File: src/rtl/cache_mem_arbiter.sv
// cache_mem_arbiter
//   Shares one external memory port between the i$ refill path and the
//   d$ refill/write-back path. One line-sized transaction at a time: grant,
//   one-cycle memory strobe, wait for memory completion, then a one-cycle
//   done pulse (with read data) back to the granted cache.
//
// Ports
//   clk_i, rst_i           clock, synchronous active-high reset
//   i_req_i, i_addr_i      i$ line read request and address
//   i_rdata_o, i_done_o    line and completion pulse back to i$
//   d_req_i, d_rw_i        d$ request, direction (0 read, 1 write-back)
//   d_addr_i, d_wdata_i    d$ line address and write-back line
//   d_rdata_o, d_done_o    line and completion pulse back to d$
//   mem_strobe_o           one-cycle transaction start to memory
//   mem_rw_o, mem_addr_o,
//   mem_wdata_o            transaction attributes, zero while idle
//   mem_rdata_i, mem_done_i memory read data and completion pulse
//   arb_S_o                current arbiter state (profiler)
//   gnt_o                  current or last grant: 0 i$, 1 d$
//
// Handshake: a requester raises req and holds it until its done pulse.
// Requests are sampled only in the idle state, and mem_done_i is honoured
// only while waiting, so anything seen in other states is ignored.
module cache_mem_arbiter #(
  parameter int XLEN   = 32,
  parameter int CLSIZE = 128
) (
  input  logic              clk_i,
  input  logic              rst_i,
  input  logic              i_req_i,
  input  logic [XLEN-1:0]   i_addr_i,
  output logic [CLSIZE-1:0] i_rdata_o,
  output logic              i_done_o,
  input  logic              d_req_i,
  input  logic              d_rw_i,
  input  logic [XLEN-1:0]   d_addr_i,
  input  logic [CLSIZE-1:0] d_wdata_i,
  output logic [CLSIZE-1:0] d_rdata_o,
  output logic              d_done_o,
  output logic              mem_strobe_o,
  output logic              mem_rw_o,
  output logic [XLEN-1:0]   mem_addr_o,
  output logic [CLSIZE-1:0] mem_wdata_o,
  input  logic [CLSIZE-1:0] mem_rdata_i,
  input  logic              mem_done_i,
  output logic [1:0]        arb_S_o,
  output logic              gnt_o
);

  typedef enum logic [1:0] {
    A_IDLE  = 2'd0,
    A_ISSUE = 2'd1,
    A_WAIT  = 2'd2,
    A_DONE  = 2'd3
  } arb_state_t;

  arb_state_t state, state_next;

  // last_gnt doubles as the grant of the transaction in flight: it is
  // updated on the grant edge and held until the next grant.
  logic              last_gnt;
  logic              grant_next;
  logic              rw_q;
  logic [XLEN-1:0]   addr_q;
  logic [CLSIZE-1:0] wdata_q;
  logic [CLSIZE-1:0] line_q;
  logic              grant_edge;
  logic              active;
  logic              in_done;

  always_ff @(posedge clk_i) begin
    if (rst_i) begin
      state <= A_IDLE;
    end else begin
      state <= state_next;
    end
  end

  always_comb begin
    state_next = state;
    grant_next = last_gnt;
    case (state)
      A_IDLE: begin
        if (i_req_i || d_req_i) begin
          state_next = A_ISSUE;
          // On a tie the side that did not win last time goes next.
          if (i_req_i && d_req_i) begin
            grant_next = ~last_gnt;
          end else begin
            grant_next = d_req_i;
          end
        end
      end
      A_ISSUE: state_next = A_WAIT;
      A_WAIT: begin
        if (mem_done_i) begin
          state_next = A_DONE;
        end
      end
      A_DONE:  state_next = A_IDLE;
      default: state_next = A_IDLE;
    endcase
  end

  assign grant_edge = (state == A_IDLE) && (state_next == A_ISSUE);

  always_ff @(posedge clk_i) begin
    if (rst_i) begin
      last_gnt <= 1'b0;
      rw_q     <= 1'b0;
      addr_q   <= '0;
      wdata_q  <= '0;
      line_q   <= '0;
    end else begin
      if (grant_edge) begin
        last_gnt <= grant_next;
        rw_q     <= grant_next ? d_rw_i : 1'b0;
        addr_q   <= grant_next ? d_addr_i : i_addr_i;
        wdata_q  <= grant_next ? d_wdata_i : '0;
      end
      if ((state == A_WAIT) && mem_done_i) begin
        line_q <= mem_rdata_i;
      end
    end
  end

  assign active  = (state != A_IDLE);
  assign in_done = (state == A_DONE);

  assign mem_strobe_o = (state == A_ISSUE);
  assign mem_rw_o     = active & rw_q;
  assign mem_addr_o   = active ? addr_q : '0;
  assign mem_wdata_o  = active ? wdata_q : '0;

  assign i_done_o  = in_done & ~last_gnt;
  assign d_done_o  = in_done & last_gnt;
  // i$ only ever reads; a d$ write-back returns an all-zero line.
  assign i_rdata_o = i_done_o ? line_q : '0;
  assign d_rdata_o = (d_done_o && !rw_q) ? line_q : '0;

  assign arb_S_o = state;
  assign gnt_o   = last_gnt;

endmodule

File: config.mk
export PLATFORM = asap7
export DESIGN_NAME = cache_mem_arbiter
export DESIGN_NICKNAME = d
export VERILOG_FILES = /design/src/rtl/cache_mem_arbiter.sv
export SDC_FILE = /design/constraint.sdc
export NUM_CORES = 1
export LEC_CHECK = 0
export BUFFER_PORTS_ARGS = -buffer_cell BUFx2_ASAP7_75t_R
export CAP_MARGIN = 20
export CELL_PAD_IN_SITES_DETAIL_PLACEMENT = 0
export CELL_PAD_IN_SITES_GLOBAL_PLACEMENT = 1
export CORE_ASPECT_RATIO = 1.1
export CORE_MARGIN = 1.5
export CORE_UTILIZATION = 40
export CORNER = TC
export CTS_BUF_LIST = BUFx16f_ASAP7_75t_R
export DETAILED_ROUTE_END_ITERATION = 6
export GPL_ROUTABILITY_DRIVEN = 0
export GPL_TIMING_DRIVEN = 0
export PLACE_DENSITY = 0.95
export SLEW_MARGIN = 20
export SYNTH_ARGS = -nofsm -noshare
export SYNTH_HDL_FRONTEND = slang
export SYNTH_SLANG_ARGS = --single-unit
File: constraint.sdc
# times in ps, capacitances in fF
create_clock -name clk_i -period 500 [get_ports clk_i]
set_input_delay 100 -clock clk_i [delete_from_list [all_inputs] [get_ports clk_i]]
set_output_delay 100 -clock clk_i [all_outputs]
set_load 1 [all_outputs]
==> flow_summary.yaml, run 1 <==
clock_network:
  clkSinkCount: 292
  insertion_delay_ps: 71
  cts.path.max_buffers: 3
  clk_pin_slew_worst_paths_ps: 18
  cts_tree: "built"
  htreeDepth: 1
  cts_buffers: 17
  ctsHoldBuffers: 0
  cts-resized-gates: 0
  root_buffer: "BUFx16f"
  postCtsSetupBuffers: 0
timing:
  rsz0062_at_grt: "false"
  fin_hold_ws_ps: 58.71
  fin_setup_tns_ps: 0
  worst_pin_slew_ps: 87.49
  relSlewSlack: 0.7266
  finalHoldViolCount: 0
  final.min_clock_period_ps: 467.8
  maxSlewViolCount: 0
  clock_skew_ps: 6.531
  timing.final.crit_share: 0.9357
  max_freq_mhz: 2138
  setup_violations: 0
synthesis:
  synthFlopType: "DFFHQNx1"
  synthArstFlopShare: 0
  ys_top_cells_by_area: "DFFHQNx1, NOR2x1, AND2x2"
  synth_fp_nets: 2090
  synth-xor-area-share: 0
  synthAdderAreaFrac: 0
  ys_seq_area_frac: 0.3891
  yosys.area_share.simple: 0.3008
  synth-compound-area-share: 0.2254
  yosysTopAreaCell: "DFFHQNx1"
  yosysWarnings: 1
  ys_types: 22
  ys_ff_latch: 292
  synth_cells: 1764
  synth_top_area_share: 0.3891
  synth_comb_area_leader: "simple AND/OR/NAND/NOR gates"
  syn_area_um2: 218.8
  syn_avg_cell_area_um2: 0.1241
worst_setup_path:
  cpMostUsedCell: "BUFx2"
  startpoint_type: "register"
  crit_path_cell_trace: "BUFx2 > INVx2 > OR3x1 > BUFx2 > BUFx2 > NOR2x1 > BUFx2"
  cp_num_buf_inv: 5
  cp.required_ps: 400
  critPathMaxFanout: 10
  critPathCaptureType: "primary output"
  cp.arrival_ps: 368
  slowest_stage: "DFFHQNx1"
  worstSetupPathType: "register to primary output"
  slowest_delay_ps: 50
  cp_top_family: "buffers and inverters"
floorplanning:
  rows: 90
  coreArea_um2: 540.6
  dieArea_um2: 696.6
  initial_core_util: 0.4048
  die_x_um: 25.30
  die_y_um: 27.53
  ios: 749
route:
  drc_errors: 0
  num_vias: 19181
  dr.pass1.iters: 4
  vias_per_cell: 7.057
  drt_iter0_drc: 261
  ant_nets: 0
  wl_per_cell_um: 2.877
  wl_um: 7821
power_and_ir_drop:
  vdd_drop_max_mv: 2.822
  power_density_nw_per_um2: 6276
  power_mw: 1.787
  p_leak_nw: 262.8
global_route:
  grt_pass1_vias: 17941
  grt_usage: 0.1282
  grt_overflow: 0
  grt_pass1_wl_um: 11130
  grt_max_degree: 26
placement:
  numPortBuffers: 747
  dp_hpwl_um: 6511
cells_and_area:
  area_delta_synth_final_pct: 30.14
  insertedDiodeCount: 0
  drive_above_1_share: 0.4992
  final_nets: 2856
run:
  maxCapViolCount: 0
run_status:
  outcome: "complete, no violations"
hold_path:
  hold_class: "input pin to register"
## power breakdown
group	internal [mW]	switching, mW	total [mW]
logic	0.216	0.238	0.454
clock network	0.244	0.255	0.499
registers	0.782	0.0527	0.834
total	1.24	0.545	1.79
## cells by family (layout without fill, tap and decap cells)
kind of cell | Yosys count | after routing
flops | 292 | 292
buf+inv | 299 | 1073
simple gates | 750 | 750
compound gates | 423 | 423
## sequential cells by signal, summed over array words and instances, names as in the netlist
register,count
wdata_q,128
gnt_o,1
arb_S_o,2
addr_q,32
rw_q,1
line_q,128
## synth_stat cells (3+ instances only)
| library cell | count |
|---|---|
| OA211x2 | 129 |
| DFFHQNx1 | 292 |
| NOR2x1 | 417 |
| BUFx2 | 133 |
| AOI21x1 | 34 |
| BUFx6f | 4 |
| AO22x1 | 129 |
| AND2x2 | 195 |
| BUFx3 | 26 |
| NAND2x1 | 129 |
| OAI22x1 | 32 |
| OR3x1 | 3 |
| INVx1 | 134 |
| AO21x1 | 96 |
## placed cells by master, fill, tap and decap left out
master    synthesis  routed
AO22x1          129     129
INVx3             1       4
AO21x1           96      96
OR2x2             1       1
AOI21x1          34      34
OAI21x1           1       1
INVx8             0       1
OA21x2            2       2
OAI22x1          32      32
NAND2x1         129     129
AND2x4            1       1
DFFHQNx1        292     292
BUFx3            26      26
AND3x1            2       2
OA211x2         129     129
INVx5             0       2
NOR2x1          417     417
INVx1           134     134
NAND3x1           2       2
INVx2             1       5
BUFx2           133     880
OR3x1             3       3
BUFx16f           0      17
BUFx6f            4       4
AND2x2          195     195
## per-layer routing
metal / wire length [um] / GRT usage / up-vias
M4: 1223 / 0.08117 / 449
M2: 2560 / 0.2489 / 9867
M3: 3415 / 0.2460 / 1608
M7: 0 / 0 / -
M6: 5 / 0 / 0
M5: 616 / 0.05674 / 6
M1: - / - / 7251
## area by class of cell
class	count	area, um2
buffer	163	12.55
sequential	292	85.15
multi-input combinational	1173	115.1
clock buffer	17	5.453
clock inverter	10	0.8019
inverter	136	5.992
fill	2749	255.8
tap	180	5.249
timing repair buffer	747	54.46
## through the flow
stage	cell area [um2]	std cells	worst slack, ps	util
after floorplan	218.8	1764	182.3	-
after global placement	278.5	2691	110.4	0.5152
after detailed placement	278.5	2691	111.0	0.5152
after CTS	284.8	2718	29.64	0.5268
after global routing	284.8	2718	18.73	0.5268
final	284.8	2718	32.17	0.5268
## final timing paths
kind                                             start                       end  slack [ps]  cells after the start
worst max-delay path                gnt_o$_SDFFE_PP0P_             i_rdata_o[56]          32                      7
worst min-delay path                  mem_rdata_i[113]  line_q[113]$_SDFFE_PP0P_          59                      2
worst max register to register      gnt_o$_SDFFE_PP0P_  wdata_q[69]$_SDFFE_PP0P_         210                      7
worst min register to register  addr_q[8]$_SDFFE_PP0P_    addr_q[8]$_SDFFE_PP0P_          68                      2
No activity file was read; power rests on OpenSTA's default activity.
==> run 2: changes to the inputs <==
CORE_ASPECT_RATIO = 0.5   (was 1.1)
==> flow_summary.yaml, run 2 (synthesis gave the netlist of run 1 again) <==
route:
  dr.pass1.iters: 4
  vias_per_cell: 7.387
  wl_per_cell_um: 3.186
  drt_iter0_drc: 293
  drt-m2-wl_um: 2741
  num_vias: 19872
  wl_m3_um: 3458
  drc_errors: 0
  ant_nets: 0
  dr_wl_m4_um: 1064
  wl_um: 8570
global_route:
  grt_max_degree: 27
  grt_pass1_wl_um: 11860
  grt_overflow: 0
  grt_pass1_vias: 17802
  grt_usage: 0.1395
timing:
  worst_pin_slew_ps: 86.30
  finalHoldViolCount: 0
  setup_violations: 0
  relSlewSlack: 0.7303
  final.min_clock_period_ps: 467.4
  rsz0062_at_grt: "false"
  maxSlewViolCount: 0
  max_freq_mhz: 2139
  fin_setup_tns_ps: 0
  clock_skew_ps: 6.732
  timing.final.crit_share: 0.9348
clock_network:
  htreeDepth: 1
  cts-resized-gates: 0
  clkSinkCount: 292
  cts.path.max_buffers: 3
  postCtsSetupBuffers: 0
  insertion_delay_ps: 71
  cts_buffers: 16
  ctsHoldBuffers: 0
  cts_tree: "built"
  clk_pin_slew_worst_paths_ps: 20
  root_buffer: "BUFx16f"
cells_and_area:
  final_nets: 2855
  final_cell_mix: "BUFx2, NOR2x1, DFFHQNx1"
  insertedDiodeCount: 0
  drive_above_1_share: 0.4986
  area_delta_synth_final_pct: 29.71
  final_common_cell: "BUFx2"
  reg_top3: "line_q x128, wdata_q x128, addr_q x32"
placement:
  dp_hpwl_um: 7164
  numPortBuffers: 747
worst_setup_path:
  critPathMaxFanout: 10
  reg2reg_setup_slack_ps: 219
  cp_num_buf_inv: 5
  rr_endpoint: "wdata_q[49]$_SDFFE_PP0P_"
  slowest_delay_ps: 50
  cpMostUsedCell: "BUFx2"
  cp.arrival_ps: 367
  cp_top_family: "buffers and inverters"
  slowest_stage: "DFFHQNx1"
  worstRegToRegCells: 7
  worstSetupPathType: "register to primary output"
  crit_path_cell_trace: "BUFx2 > INVx2 > OR3x1 > BUFx2 > BUFx2 > NOR2x1 > BUFx2"
  critPathCaptureType: "primary output"
  startpoint_type: "register"
  cp.required_ps: 400
  r2r-start: "arb_S_o[0]$_SDFF_PP0_"
floorplanning:
  initial_core_util: 0.4087
  die_y_um: 19.54
  rows: 60
  dieArea_um2: 704.9
  die_x_um: 36.08
  coreArea_um2: 535.4
  ios: 749
run:
  maxCapViolCount: 0
hold_path:
  hold_class: "input pin to register"
  min_delay_worst_endpoint: "line_q[28]$_SDFFE_PP0P_"
  hp-start: "mem_rdata_i[28]"
  hold_depth: 2
power_and_ir_drop:
  p_leak_nw: 262.6
  power_mw: 1.788
  power_density_nw_per_um2: 6299
  vdd_drop_max_mv: 3.642
run_status:
  outcome: "complete, no violations"
-- run 2: power breakdown --
group	internal [mW]	total [mW]	switching (mW)
clock network	0.242	0.494	0.252
registers	0.780	0.834	0.0536
logic	0.216	0.459	0.243
total	1.24	1.79	0.549
-- run 2: worst max-delay path by stage --
| stage | endpoint | cells after the start | from |
|---|---|---|---|
| after floorplan | i_rdata_o[118] | 6 | gnt_o$_SDFFE_PP0P_ |
| after global placement | i_rdata_o[104] | 7 | gnt_o$_SDFFE_PP0P_ |
| after detailed placement | i_rdata_o[34] | 7 | gnt_o$_SDFFE_PP0P_ |
| after CTS | i_rdata_o[34] | 7 | gnt_o$_SDFFE_PP0P_ |
| after global routing | i_rdata_o[34] | 7 | gnt_o$_SDFFE_PP0P_ |
| final | i_rdata_o[104] | 7 | gnt_o$_SDFFE_PP0P_ |
-- run 2: through the flow --
step	utilization	worst slack (ps)	hold WS, ps	instance area [um2]	std cells
floorplan	-	182.3	66.31	218.8	1764
detailed placement	0.5187	115.4	67.86	277.7	2662
CTS	0.5302	29.20	51.00	283.8	2690
global route	0.5302	17.11	51.89	283.8	2690
finish	0.5302	32.59	57.77	283.8	2690
global placement	0.5187	115.6	67.63	277.7	2662
-- run 2: worst reg2reg max path: stages, from the launching register on --
cell	delay, ps
DFFHQNx1	53
BUFx6f	26
NAND3x1	34
AOI21x1	24
BUFx2	40
BUFx2	41
AO22x1	35
AND2x2	19
-- run 2: routing by layer --
layer,vias to the layer above,global-route usage,share of wire
M7,-,0,0
M6,0,0,0
M5,4,0.1164,0.15
M4,791,0.06382,0.12
M3,1648,0.2435,0.40
M2,10178,0.2747,0.32
M1,7251,-,-
-- run 2: final cells by class --
cell class / count / area [um2]
fillers: 2974 / 251.5
flip-flops and latches: 292 / 85.15
clock inverters: 11 / 0.6998
repair buffers: 747 / 54.46
clock buffers: 17 / 5.453
well taps: 151 / 4.403
plain buffers: 163 / 12.55
multi-input cells: 1173 / 115.1
inverters: 136 / 5.992
==> run 3: changes to the inputs <==
PLACE_DENSITY = unset   (was 0.95)
PLACE_DENSITY_LB_ADDON = 0.1   (was unset)
==> flow_summary.yaml, run 3 (synthesis gave the netlist of run 1 again) <==
run_status:
  outcome: "complete, no violations"
clock_network:
  postCtsSetupBuffers: 0
  insertion_delay_ps: 69
  clk_pin_slew_worst_paths_ps: 21
  cts.path.max_buffers: 3
  ctsHoldBuffers: 0
  cts_tree: "built"
  htreeDepth: 1
  root_buffer: "BUFx16f"
  cts-resized-gates: 0
  cts_buffers: 16
  clkSinkCount: 292
power_and_ir_drop:
  clkPwrFrac: 0.285
  power_density_nw_per_um2: 6302
  p_leak_nw: 263.2
  switchingPower_mw: 0.5394
  internal_power_mw: 1.253
  p_seq_frac: 0.464
  vdd_drop_max_mv: 2.763
  power.combinational.fraction: 0.251
  p_sw_frac: 0.3009
timing:
  clock_skew_ps: 5.005
  max_freq_mhz: 2108
  worst_pin_slew_ps: 80.32
  finalHoldViolCount: 0
  relSlewSlack: 0.7490
  final.min_clock_period_ps: 474.5
  maxSlewViolCount: 0
  setup_violations: 0
  timing.final.crit_share: 0.9489
  fin_hold_ws_ps: 55.71
  fin_setup_tns_ps: 0
  rsz0062_at_grt: "false"
global_route:
  grt_max_degree: 29
  grt_pass1_vias: 17304
  grt_pass1_wl_um: 10890
  grt_overflow: 0
  grt_usage: 0.1256
cells_and_area:
  final_cell_mix: "BUFx2, NOR2x1, DFFHQNx1"
  stdcell_count: 2690
  finish.utilization: 0.5312
  multi_input_area_um2: 115.1
  final_nets: 2855
  finish.instance_area_um2: 284.4
  reg_top3: "line_q x128, wdata_q x128, addr_q x32"
  regArea_um2: 85.15
  insertedDiodeCount: 0
  final_common_cell: "BUFx2"
  drive_above_1_share: 0.4982
  fillers: 3151
  area_delta_synth_final_pct: 29.96
route:
  drc_errors: 0
  wl_um: 7739
  wl_per_cell_um: 2.877
  dr_wl_m4_um: 660
  ant_nets: 0
  dr.pass1.iters: 4
  num_vias: 18861
  drt-m2-wl_um: 2504
  wl_m3_um: 3421
  drt_iter0_drc: 291
  vias_per_cell: 7.012
floorplanning:
  die_y_um: 19.54
  die_x_um: 36.08
  ios: 749
  rows: 60
  coreArea_um2: 535.4
  dieArea_um2: 704.9
  initial_core_util: 0.4087
worst_setup_path:
  cp.arrival_ps: 374
  startpoint_type: "register"
  crit_path_cell_trace: "BUFx2 > INVx2 > OR3x1 > BUFx2 > BUFx2 > NOR2x1 > BUFx2"
  slowest_delay_ps: 50
  worstSetupPathType: "register to primary output"
  cp_num_buf_inv: 5
  cpMostUsedCell: "BUFx2"
  critPathMaxFanout: 10
  reg2reg_setup_slack_ps: 219
  cp.required_ps: 400
  critPathCaptureType: "primary output"
  cp_top_family: "buffers and inverters"
  slowest_stage: "BUFx2"
hold_path:
  hold_class: "input pin to register"
placement:
  dp_cells: 2662
  dp_hpwl_um: 6339
  numPortBuffers: 747
  dpl_cell_area_um2: 277.7
run:
  maxCapViolCount: 0
-- run 3: metrics by stage --
step | setup WS, ps | power (mW)
floorplan | 182.3 | 1.182
global placement | 102.8 | 1.306
detailed placement | 102.6 | 1.308
CTS | 22.46 | 1.803
global route | 12.73 | 1.842
finish | 25.54 | 1.792
-- run 3: layout make-up --
type	instances	share of cell area
plain buffers	163	0.04414
clock buffers	18	0.02030
clock inverters	10	0.003281
inverters	136	0.02107
multi-input cells	1173	0.4048
flip-flops and latches	292	0.2994
well taps	151	0.01548
repair buffers	747	0.1915
-- run 3: path summary, 6_finish.rpt --
path | startpoint | to | cells past startpoint
setup / recovery | gnt_o$_SDFFE_PP0P_ | i_rdata_o[25] | 7
hold / removal | mem_rdata_i[10] | line_q[10]$_SDFFE_PP0P_ | 2
setup reg to reg | arb_S_o[1]$_SDFF_PP0_ | wdata_q[76]$_SDFFE_PP0P_ | 8
hold reg to reg | addr_q[7]$_SDFFE_PP0P_ | addr_q[7]$_SDFFE_PP0P_ | 2
-- run 3: worst register-to-register path: cells and delay by family (launching register included) --
| kind | cells | stage delay, ps |
|---|---|---|
| AND/OR/NAND/NOR | 2 | 45 |
| flip-flops | 1 | 53 |
| AO/OA/AOI/OAI | 2 | 55 |
| buffers and inverters | 4 | 116 |
-- run 3: power by group through the flow --
stage	Combinational, mW	Sequential, mW	Clock, mW
global placement	0.449	0.857	0
detailed placement	0.451	0.857	0
CTS	0.453	0.833	0.516
floorplan	0.332	0.850	0
finish	0.449	0.832	0.511
global route	0.473	0.834	0.535
-- run 3: metal layers --
metal  vias up  global-route usage  part of all wire
M7           -                   0                 0
M6           0                   0                 0
M5           2              0.1006              0.15
M4         732             0.04522             0.085
M3        1283              0.2424              0.44
M2        9593              0.2350              0.32
M1        7251                   -                 -
